`src/rtl/mem_access_stage.sv`:
```
// MEM stage: data-memory loads/stores over req/gnt + rvalid, MEM/WB register.
// Optional misaligned-access trap enabled by defining MEM_MISALIGN_TRAP_EN.
module mem_access_stage #(
    parameter int DATA_W = 32,
    parameter int CNT_W  = 16
) (
    input  logic              clk,
    input  logic              clrn,
    input  logic              mwreg,
    input  logic              mm2reg,
    input  logic              mwmem,
    input  logic [4:0]        mdestReg,
    input  logic [DATA_W-1:0] mr,
    input  logic [DATA_W-1:0] mqb,
    output logic              stall,
    output logic              dmem_req,
    output logic              dmem_we,
    output logic [DATA_W-1:0] dmem_addr,
    output logic [DATA_W-1:0] dmem_wdata,
    input  logic              dmem_gnt,
    input  logic              dmem_rvalid,
    input  logic [DATA_W-1:0] dmem_rdata,
    output logic              wwreg,
    output logic              wm2reg,
    output logic [4:0]        wdestReg,
    output logic [DATA_W-1:0] wr,
    output logic [DATA_W-1:0] wdo,
    output logic [CNT_W-1:0]  stall_cnt,
    output logic              misalign
);

    typedef enum logic [1:0] {IDLE, REQ, RESP, DONE} state_t;

    state_t            state;
    state_t            state_nxt;
    logic              access;
    logic              is_load;
    logic              mis_now;
    logic              trap;
    logic [DATA_W-1:0] rdata_hold;

    assign access  = mm2reg | mwmem;
    assign is_load = mm2reg;
    assign stall   = access & (state != DONE);
    assign dmem_req = (state == REQ);

`ifdef MEM_MISALIGN_TRAP_EN
    logic mis_pend;
    logic mis_flag;

    assign mis_now  = access & (mr[1:0] != 2'b00);
    assign trap     = (state == DONE) & mis_pend;
    assign misalign = mis_flag;

    // Remember a trapped access until its DONE; sticky flag until reset.
    always_ff @(posedge clk or negedge clrn) begin
        if (!clrn) begin
            mis_pend <= 1'b0;
            mis_flag <= 1'b0;
        end else begin
            if (state == IDLE && access)
                mis_pend <= mis_now;
            if (trap)
                mis_flag <= 1'b1;
        end
    end
`else
    assign mis_now  = 1'b0;
    assign trap     = 1'b0;
    assign misalign = 1'b0;
`endif

    // State register.
    always_ff @(posedge clk or negedge clrn) begin
        if (!clrn)
            state <= IDLE;
        else
            state <= state_nxt;
    end

    // Next-state logic for the access handshake.
    always_comb begin
        state_nxt = state;
        unique case (state)
            IDLE: if (access)      state_nxt = mis_now ? DONE : REQ;
            REQ:  if (dmem_gnt)    state_nxt = is_load ? RESP : DONE;
            RESP: if (dmem_rvalid) state_nxt = DONE;
            DONE:                  state_nxt = IDLE;
            default:               state_nxt = IDLE;
        endcase
    end

    // Capture the request on entry and the load data on response.
    always_ff @(posedge clk or negedge clrn) begin
        if (!clrn) begin
            dmem_we    <= 1'b0;
            dmem_addr  <= '0;
            dmem_wdata <= '0;
            rdata_hold <= '0;
        end else begin
            if (state == IDLE && access) begin
                dmem_we    <= mwmem & ~mm2reg;
                dmem_addr  <= {mr[DATA_W-1:2], 2'b00};
                dmem_wdata <= mqb;
            end
            if (state == RESP && dmem_rvalid)
                rdata_hold <= dmem_rdata;
        end
    end

    // MEM/WB register: bubble while stalled, else take the instruction.
    always_ff @(posedge clk or negedge clrn) begin
        if (!clrn) begin
            wwreg    <= 1'b0;
            wm2reg   <= 1'b0;
            wdestReg <= '0;
            wr       <= '0;
            wdo      <= '0;
        end else if (stall) begin
            wwreg  <= 1'b0;
            wm2reg <= 1'b0;
        end else begin
            wwreg    <= mwreg & ~trap;
            wm2reg   <= mm2reg & ~trap;
            wdestReg <= mdestReg;
            wr       <= mr;
            wdo      <= (state == DONE && is_load && !trap) ? rdata_hold : '0;
        end
    end

    // Saturating count of stalled cycles.
    always_ff @(posedge clk or negedge clrn) begin
        if (!clrn)
            stall_cnt <= '0;
        else if (stall && stall_cnt != {CNT_W{1'b1}})
            stall_cnt <= stall_cnt + CNT_W'(1);
    end

endmodule

```
`config.mk`:
```
export PLATFORM = ihp-sg13g2
export DESIGN_NAME = mem_access_stage
export DESIGN_NICKNAME = d
export VERILOG_FILES = /design/src/rtl/mem_access_stage.sv
export SDC_FILE = /design/constraint.sdc
export NUM_CORES = 1
export LEC_CHECK = 0
export ABC_CLOCK_PERIOD_IN_PS = 970
export BUFFER_PORTS_ARGS = -buffer_cell sg13g2_buf_2
export CAP_MARGIN = 10
export CORE_MARGIN = 20
export CORE_UTILIZATION = 46
export CTS_CLUSTER_DIAMETER = 80
export DETAILED_ROUTE_END_ITERATION = 10
export GPL_TIMING_DRIVEN = 0
export PLACE_DENSITY = 0.9
export SLEW_MARGIN = 20
export SYNTH_ARGS = -nofsm -noshare
export SYNTH_HDL_FRONTEND = slang
export SYNTH_SLANG_ARGS = --single-unit
```
`constraint.sdc`:
```
create_clock -name clk -period 0.97 [get_ports clk]
set_input_delay 0.0485 -clock clk [delete_from_list [all_inputs] [get_ports clk]]
set_output_delay 0.0485 -clock clk [all_outputs]
set_load 0.1 [all_outputs]
```
==> flow_metrics.tcl, run 1 <==
set metrics [dict create \
    timing.clock.skew_ns 0.006631 \
    drive_gt1_frac 0.4194 \
    design.core.area_um2 28100 \
    min-delay-path-class "in -> reg" \
    insertedDiodeCount 0 \
    timing.max_slew.rel_slack 0.8994 \
    critical_path.startpoint "state[1]$_DFFE_PN0P_" \
    mostFrequentLayoutCell "sg13g2_buf_2" \
    synthFlopType "sg13g2_dfrbpq_1" \
    syn-mean-instance-area_um2 27.01 \
    drt.antenna.violating_nets 0 \
    floorplan.rows 44 \
    cts_num_sinks 184 \
    layout_worst_path_cycle_share 1.110 \
    timing.final.max_slew_violations 0 \
    clock_tree.root_cell "sg13g2_buf_8" \
    dieWidth_um 209.3 \
    wirelength_metal2_um 21990 \
    critical_path.endpoint_type "flop" \
    grt_pass1_vias 6388 \
    synth_sequential_area_ratio 0.6840 \
    metal3WireLength_um 15830 \
    worst-r2r-cell-count 7 \
    synth.cell_area_um2 13180 \
    timing.critical_path.required_ns 1.21 \
    max_freq_ghz 0.9291 \
    rrSetupSlack_ns -0.11 \
    vias_per_cell 6.123 \
    finalHoldViolations 0 \
    synth_simple_gate_area_frac 0.03731 \
    tritoncts "built" \
    grt_pass1_wl_um 54420 \
    remaining_drc_errors 0 \
    yosys-mux-area-fraction 0.1845 \
    worstSetupPathType "reg -> reg" \
    crit_path_end "dmem_wdata[16]$_DFFE_PN0P_" \
    fin_crit_ns 1.076 \
    detailed_place_hpwl_um 23700 \
    multi_input_area_um2 3567 \
    nets 1111 \
    yosys_warnings 1 \
    synth-compound-area-share 0.03763 \
    clk_transition_reported_paths_ns 0.03 \
    worst_r2r_endpoint "dmem_wdata[16]$_DFFE_PN0P_" \
    drtPass1Iterations 4 \
    initial_core_util 0.4690 \
    well_tap_count 0 \
    final.fill_count 961 \
    start_kind "flop" \
    routed_len_inst_um 38.77 \
    mostFrequentLayoutCells "sg13g2_buf_2 (266), sg13g2_dfrbpq_1 (166), sg13g2_mux2_1 (134)" \
    vias 6190 \
    rsz0062_at_grt "true" \
    worst_path_max_fanout 8 \
    placed_cells_incl_taps 802 \
    gp_routability_congestion 0.6091 \
    clkLatencyLatePin_ns 0.37 \
    failed_checks "fanout limit, setup timing" \
    grt_usage 0.1111 \
    irDropWorstVdd_uv 57760 \
    fanout_violations 1 \
    postSynthRegisterBits 184 \
    globalRouteOverflowTotal 0 \
    combinational_family_with_the_most_area_after_synthesis "multiplexers" \
    run_status "finished with violations" \
    die_area_um2 43790 \
    portBuffers 259 \
    finalWorstSetupSlack_ns -0.1063 \
    power_density_nw_per_um2 2062 \
    static-leakage-power_nw 711.4 \
    fin_cells 1011 \
    final.setup.tns_ns -7.174 \
    area.sequential_um2 9047 \
    clock_path_buffers 3 \
    area_growth_pct 59.11 \
    postRouteWirelength_um 39200 \
    dieHeight_um 209.3 \
    cts-htree-levels 5 \
    worstReg2RegStart "state[1]$_DFFE_PN0P_" \
    synthXorXnorAreaFrac 0.006609 \
    max_slew.worst_pin.slew_ns 0.2522 \
    ys_types 31 \
    cap_violations 0 \
    cp.arrival_ns 1.31 \
    grt_antenna_before_repair 0 \
    cts_buffers 49 \
    maximum_number_of_pins_on_one_net_before_global_route_repair 17 \
    setup_viol_count_final 110 \
    drt-initial-drc-count 398 \
    dr_wl_metal4_um 1381 \
    io_pins 263 \
    syn-instance-count 488 \
]
metal layers:
metal	vias to the layer above	global-route usage	part of all wire
Metal1	2903	-	-
Metal2	3100	0.2950	0.56
Metal3	187	0.1617	0.40
Metal4	0	0.003929	0.035
Metal5	-	0	0
kinds of logic (layout without fill, tap and decap cells):
logic type	count (synthesis)	count (layout)
muxes	134	134
DFF	184	184
xor gates and xnor gates	6	6
and+or+nand+nor	46	46
buffers and inverters	71	592
other	1	3
AOI/OAI and AO/OA	46	46
cell type report:
cell class / instances / area share
clock buffer: 51 / 0.07242
timing repair buffer: 465 / 0.2797
clock inverter: 8 / 0.002076
tie: 3 / 0.001038
multi-input combinational: 232 / 0.1701
sequential: 184 / 0.4314
inverter: 41 / 0.01090
buffer: 27 / 0.03236
critical path, cell delays in order (launching register included):
cell and delay [ns]:
sg13g2_dfrbpq_2 0.21, sg13g2_buf_8 0.08, sg13g2_nor2_2 0.07, sg13g2_and2_1 0.12
sg13g2_buf_8 0.13, sg13g2_buf_16 0.10, sg13g2_buf_16 0.07, sg13g2_mux2_1 0.17
through the flow:
step / utilization / setup slack, ns / total power [W] / instance area (um2) / hold WS, ns
final: 0.7463 / -0.1063 / 0.04324 / 20970 / 0.08128
after global routing: 0.7463 / -0.1502 / 0.04437 / 20970 / 0.07557
after CTS: 0.7215 / -0.1404 / 0.04186 / 20280 / 0.03304
after detailed placement: 0.5692 / -0.5741 / 0.03282 / 15990 / 0.2225
after global placement: 0.5555 / -1.489 / 0.03240 / 15610 / 0.2132
after floorplan: - / -0.2348 / 0.02905 / 13260 / 0.1205
registers in the layout (all words and copies together), names as in the netlist:
register / cells
state: 2
dmem_we: 1
wdo: 32
wwreg: 1
wr: 32
stall_cnt: 16
dmem_wdata: 32
wdestReg: 5
wm2reg: 1
dmem_addr: 30
rdata_hold: 32
timing repair:
| item | in CTS | in global routing |
|---|---|---|
| pin swaps | 16 | 15 |
| hold buffers | 106 | 0 |
| hold endpoints to repair | 135 | 0 |
| setup buffers | 31 | 19 |
| resized for setup | 98 | 59 |
| setup endpoints to repair | 167 | 197 |
cells in the mapped netlist, types with 6 or more instances:
cell type          n  area [um2]
sg13g2_nor2_1      8       58.06
sg13g2_nand4_1     6       65.32
sg13g2_buf_1       6       43.55
sg13g2_mux2_1    134        2431
sg13g2_inv_1      40       217.7
sg13g2_a22oi_1    33       358.0
sg13g2_buf_8       7       165.1
sg13g2_buf_4      11       159.7
sg13g2_buf_2       6       54.43
sg13g2_a21oi_1     8       72.58
sg13g2_dfrbpq_1  184        9014
report_power, final:
group          internal [W]  switching [W]
registers            0.0151        0.00145
logic               0.00627         0.0131
clock network       0.00494        0.00245
worst min-delay path by stage:
stage	start	end	slack, ns	cells after the start
floorplan	mm2reg	dmem_we$_DFFE_PN0P_	0.12	1
global placement	mwreg	wwreg$_DFF_PN0_	0.21	2
detailed placement	mm2reg	dmem_we$_DFFE_PN0P_	0.22	2
CTS	mwmem	state[0]$_DFFE_PN0P_	0.03	5
global route	mwmem	state[0]$_DFFE_PN0P_	0.08	5
finish	mwmem	state[0]$_DFFE_PN0P_	0.08	5
Power figures use the tool's default switching activity.
==> run 2, diff against run 1 <==
CORE_ASPECT_RATIO = 1.25   (was default)
==> run 2 against run 1 <==
Against the previous run:
- the flow still finishes with violations (fanout limit, setup timing)
- count of clock-buffer cells in the layout is 1 lower
- clock skew is 0.0011 ns lower
- flip-flop and latch count unchanged
- largest cell class unchanged
- first-iteration DRC count rose by 19%
- cell count increased by 1.6%
- critical path depth unchanged
==> flow_metrics.tcl, run 2 (synthesized netlist as in run 1, its figures left out) <==
set metrics [dict create \
    clkLatencyLatePin_ns 0.37 \
    drt-initial-drc-count 472 \
    max_freq_ghz 0.8851 \
    p_total_w 0.04380 \
    critical_path.most_common_cell "sg13g2_buf_8" \
    min-delay-path-class "in -> reg" \
    critical_path.n_buffers_inverters 4 \
    dieHeight_um 229.3 \
    grt_pass1_vias 6411 \
    grt_antenna_before_repair 0 \
    worst-r2r-cell-count 7 \
    globalRouteOverflowTotal 0 \
    worst_hold_path.num_cells 5 \
    clock_tree.root_cell "sg13g2_buf_8" \
    fin_cells 1027 \
    portBuffers 259 \
    nets 1128 \
    mostFrequentLayoutCell "sg13g2_buf_2" \
    start_kind "flop" \
    routed_len_inst_um 38.49 \
    cp.arrival_ns 1.37 \
    dieWidth_um 191.4 \
    finalWorstSetupSlack_ns -0.1598 \
    critical_path.endpoint_type "flop" \
    cp_num_cells 7 \
    floorplan.rows 49 \
    rsz0062_at_grt "true" \
    critical-path-max-stage-delay_ns 0.20 \
    detailed_place_hpwl_um 23370 \
    cts_num_sinks 184 \
    holdCritStartpoint "mwmem" \
    setup_viol_count_final 149 \
    cts-htree-levels 5 \
    dr_wl_metal4_um 1423 \
    final.fill_count 903 \
    metal3WireLength_um 15670 \
    grt_pass1_wl_um 53230 \
    timing.final.max_slew_violations 0 \
    io_pins 263 \
    die_area_um2 43880 \
    maximum_number_of_pins_on_one_net_before_global_route_repair 17 \
    vias 6293 \
    worst_path_max_fanout 8 \
    power_density_nw_per_um2 2044 \
    vias_per_cell 6.128 \
    fin_crit_ns 1.130 \
    cp_cell_sequence "buf_8 > buf_8 > nor2b_2 > nand2_2 > buf_8 > buf_16 > mux2_1" \
    remaining_drc_errors 0 \
    placement.setup.worst_slack_ns -0.5455 \
    drtPass1Iterations 5 \
    grt_usage 0.1107 \
    max_slew.worst_pin.slew_ns 0.2680 \
    initial_core_util 0.4706 \
    clk_transition_reported_paths_ns 0.03 \
    finalHoldViolations 0 \
    worstReg2RegStart "state[1]$_DFFE_PN0P_" \
    timing.max_slew.rel_slack 0.8931 \
    worstSetupPathType "reg -> reg" \
    static-leakage-power_nw 692.7 \
    failed_checks "fanout limit, setup timing" \
    rrSetupSlack_ns -0.16 \
    timing.critical_path.required_ns 1.21 \
    gp_routability_congestion 0.5727 \
    fanout_violations 1 \
    clock_path_buffers 3 \
    critical_path.slowest_cell "sg13g2_dfrbpq_2" \
    run_status "finished with violations" \
    min_delay_worst_endpoint "state[0]$_DFFE_PN0P_" \
    design.core.area_um2 28010 \
    layout_worst_path_cycle_share 1.165 \
    worst_r2r_endpoint "rdata_hold[7]$_DFFE_PN0P_" \
    critical-path-top-delay-family "buffers and inverters" \
    insertedDiodeCount 0 \
    tritoncts "built" \
    cap_violations 0 \
    whs_ns 0.08497 \
    drive_gt1_frac 0.4119 \
    postRouteWirelength_um 39530 \
    area_growth_pct 62.60 \
    timing.clock.skew_ns 0.005487 \
    irDropWorstVdd_uv 29830 \
    well_tap_count 0 \
    cts_buffers 49 \
    wirelength_metal2_um 22440 \
    placed_cells_incl_taps 801 \
    mostFrequentLayoutCells "sg13g2_buf_2 (264), sg13g2_dfrbpq_1 (166), sg13g2_mux2_1 (134)" \
    drt.antenna.violating_nets 0 \
]
==> run 2: changes by cell type in the layout (fill, tap and decap cells not counted), sizes merged <==
cell and delta:
buf +16
==> run 2: layout make-up <==
class / count / area (um2) / area share
inverters: 41 / 228.6 / 0.01067
clock buffers: 50 / 1511 / 0.07053
plain buffers: 25 / 791.1 / 0.03691
tie cells: 3 / 21.77 / 0.001016
clock inverters: 8 / 43.55 / 0.002032
multi-input cells: 232 / 3569 / 0.1665
repair buffers: 484 / 6218 / 0.2902
flip-flops and latches: 184 / 9047 / 0.4221
==> run 2: worst max-delay path by stage <==
| stage | startpoint | to |
|---|---|---|
| after detailed placement | state[1]$_DFFE_PN0P_ | wr[22]$_DFFE_PN0N_ |
| after global routing | state[1]$_DFFE_PN0P_ | wdo[8]$_DFFE_PN0N_ |
| after CTS | state[1]$_DFFE_PN0P_ | stall |
| after global placement | clrn | wr[19]$_DFFE_PN0N_ |
| after floorplan | stall_cnt[0]$_DFFE_PN0P_ | stall_cnt[14]$_DFFE_PN0P_ |
| final | state[1]$_DFFE_PN0P_ | rdata_hold[7]$_DFFE_PN0P_ |
==> run 2: where the power goes <==
group	switching [W]	total [W]	internal (W)
sequential	0.00147	0.0165	0.0151
clock	0.00251	0.00744	0.00493
combinational	0.0132	0.0198	0.00666
total	0.0171	0.0438	0.0267
==> run 2: metal layers <==
layer,GRT usage,share of wire
Metal2,0.2989,0.57
Metal3,0.1585,0.40
Metal5,0,0
Metal4,0.002370,0.036
==> run 2: timing repair <==
item | CTS | global route
resized for setup | 102 | 76
gates cloned | 0 | 0
hold endpoints to repair | 135 | 0
setup endpoints to repair | 166 | 185
hold buffers | 106 | 0
pin swaps | 32 | 50
setup buffers | 35 | 45
==> run 2: worst reg2reg max path, stage by stage (launching register included) <==
cell and delay, ns:
sg13g2_dfrbpq_2 0.20, sg13g2_buf_8 0.08, sg13g2_buf_8 0.06, sg13g2_nor2b_2 0.12, sg13g2_nand2_2 0.17, sg13g2_buf_8 0.13
sg13g2_buf_16 0.08, sg13g2_mux2_1 0.15
==> run 2: per-stage QoR <==
stage / area, um2 / utilization / TNS (ns)
after CTS: 20270 / 0.7236 / -20.84
after global placement: 15610 / 0.5574 / -263.86
final: 21430 / 0.7652 / -10.84
after floorplan: 13260 / - / -2.349
after global routing: 21430 / 0.7652 / -19.17
after detailed placement: 15990 / 0.5708 / -54.67
==> run 3, diff against run 2 <==
CORE_UTILIZATION = 47   (was 46)
CTS_BUF_LIST = sg13g2_buf_4 sg13g2_buf_8   (was default)
PLACE_DENSITY = 0.92   (was 0.9)
==> run 3 against run 2 <==
Against the previous run:
- the run still ends with fanout limit, setup timing unresolved
- critical path depth shrank 2
- largest power group unchanged
- clock skew rose by 0.00080 ns
- hold slack better by 0.074 ns
==> flow_metrics.tcl, run 3 (synthesized netlist as in run 1, its figures left out) <==
set metrics [dict create \
    run_status "finished with violations" \
    failed_checks "fanout limit, setup timing" \
    globalRouteOverflowTotal 0 \
    clock_tree.root_cell "sg13g2_buf_8" \
    detailed_place_hpwl_um 23450 \
    routed_len_inst_um 39.16 \
    grt_usage 0.1143 \
    max_slew.worst_pin.slew_ns 0.2628 \
    vias 6198 \
    start_kind "flop" \
    initial_core_util 0.4866 \
    final_design_area_no_fill_um2 20920 \
    fanout_violations 1 \
    remaining_drc_errors 0 \
    timing.max_slew.rel_slack 0.8952 \
    timing.final.max_slew_violations 0 \
    dpl_cell_area_um2 15970 \
    finalWorstSetupSlack_ns -0.1087 \
    critical_path.endpoint_type "flop" \
    grt_antenna_before_repair 0 \
    io_pins 263 \
    worst-r2r-cell-count 5 \
    portBuffers 259 \
    postRouteWirelength_um 39550 \
    floorplan.rows 48 \
    dieHeight_um 227.2 \
    power_density_nw_per_um2 2026 \
    clk_transition_reported_paths_ns 0.03 \
    min-delay-path-class "in -> reg" \
    rrSetupSlack_ns -0.11 \
    fin_crit_ns 1.079 \
    irDropWorstVdd_uv 25200 \
    cp.arrival_ns 1.26 \
    clock_path_buffers 3 \
    die_area_um2 43120 \
    finish.utilization 0.7722 \
    final.setup.tns_ns -3.099 \
    mostFrequentLayoutCell "sg13g2_buf_2" \
    clkLatencyLatePin_ns 0.30 \
    worst_hold_path.num_cells 5 \
    cts_buffers 49 \
    layout_worst_path_cycle_share 1.112 \
    drt.antenna.violating_nets 0 \
    tritoncts "built" \
    rsz0062_at_grt "true" \
    whs_ns 0.1593 \
    cts_num_sinks 184 \
    mostFrequentLayoutCells "sg13g2_buf_2 (267), sg13g2_dfrbpq_1 (166), sg13g2_mux2_1 (134)" \
    timing.critical_path.required_ns 1.15 \
    static-leakage-power_nw 657.4 \
    vias_per_cell 6.137 \
    worstReg2RegStart "stall_cnt[0]$_DFFE_PN0P_" \
    grt_pass1_wl_um 54160 \
    area_growth_pct 58.70 \
    well_tap_count 0 \
    dieWidth_um 189.8 \
    design.core.area_um2 27090 \
    holdCritStartpoint "mwmem" \
    drtPass1Iterations 4 \
    grt_pass1_vias 6358 \
    placement.setup.worst_slack_ns -0.5629 \
    drive_gt1_frac 0.4198 \
    nets 1112 \
    cap_violations 0 \
    worstSetupPathType "reg -> reg" \
    setup_viol_count_final 63 \
    worst_r2r_endpoint "stall_cnt[14]$_DFFE_PN0P_" \
    finalHoldViolations 0 \
    maximum_number_of_pins_on_one_net_before_global_route_repair 17 \
    drt-initial-drc-count 399 \
    min_delay_worst_endpoint "state[0]$_DFFE_PN0P_" \
    cts-htree-levels 5 \
    worst_path_max_fanout 7 \
    max_freq_ghz 0.9270 \
    insertedDiodeCount 0 \
    timing.clock.skew_ns 0.006285 \
    gp_routability_congestion 0.6002 \
]
run 3: cell types whose count changed in the layout (fill, tap and decap cells not counted), sizes merged:
cell	change
buf	-17
run 3: metal layers:
layer / GRT usage / up-vias / wire [um]
Metal2: 0.3110 / 3046 / 21960
Metal5: 0 / - / 0
Metal3: 0.1629 / 241 / 15890
Metal4: 0.0007259 / 0 / 1702
Metal1: - / 2911 / -
run 3: per-stage QoR:
stage	power (W)	instances
floorplan	0.02905	490
global placement	0.03242	749
detailed placement	0.03282	799
CTS	0.04132	995
global route	0.04350	1010
finish	0.04237	1010
run 3: worst max-delay path by stage:
stage | depth (start not counted) | start | end
final | 5 | stall_cnt[0]$_DFFE_PN0P_ | stall_cnt[14]$_DFFE_PN0P_
after global routing | 5 | stall_cnt[0]$_DFFE_PN0P_ | stall_cnt[14]$_DFFE_PN0P_
after CTS | 8 | state[1]$_DFFE_PN0P_ | stall
after detailed placement | 8 | state[1]$_DFFE_PN0P_ | wr[25]$_DFFE_PN0N_
after global placement | 1 | clrn | wr[23]$_DFFE_PN0N_
after floorplan | 5 | stall_cnt[0]$_DFFE_PN0P_ | stall_cnt[14]$_DFFE_PN0P_
run 3: repair_timing:
item	4_1_cts	5_1_grt
hold endpoints to repair	135	0
hold buffers	106	0
cloned	0	0
setup endpoints to repair	180	186
pin swaps	30	23
resized for setup	122	54
setup buffers	39	25
run 3: worst max-delay path: stages, from the launching register on:
cell,delay [ns]
sg13g2_dfrbpq_2,0.19
sg13g2_and4_2,0.20
sg13g2_nand4_1,0.12
sg13g2_buf_4,0.14
sg13g2_nor3_2,0.12
sg13g2_mux2_1,0.20
run 3: where the power goes:
part / switching, W / internal [W]
clock: 0.00229 / 0.00373
combinational: 0.0132 / 0.00665
sequential: 0.00147 / 0.0151
total: 0.0169 / 0.0254
run 3: cell type report:
| type | instances | area [um2] |
|---|---|---|
| Sequential cell | 184 | 9047 |
| Inverter | 41 | 228.6 |
| Buffer | 24 | 645.9 |
| Fill cell | 839 | 6169 |
| Clock inverter | 8 | 43.55 |
| Tie cell | 3 | 21.77 |
| Multi-Input combinational cell | 232 | 3567 |
| Clock buffer | 49 | 1156 |
| Timing Repair Buffer | 469 | 6207 |
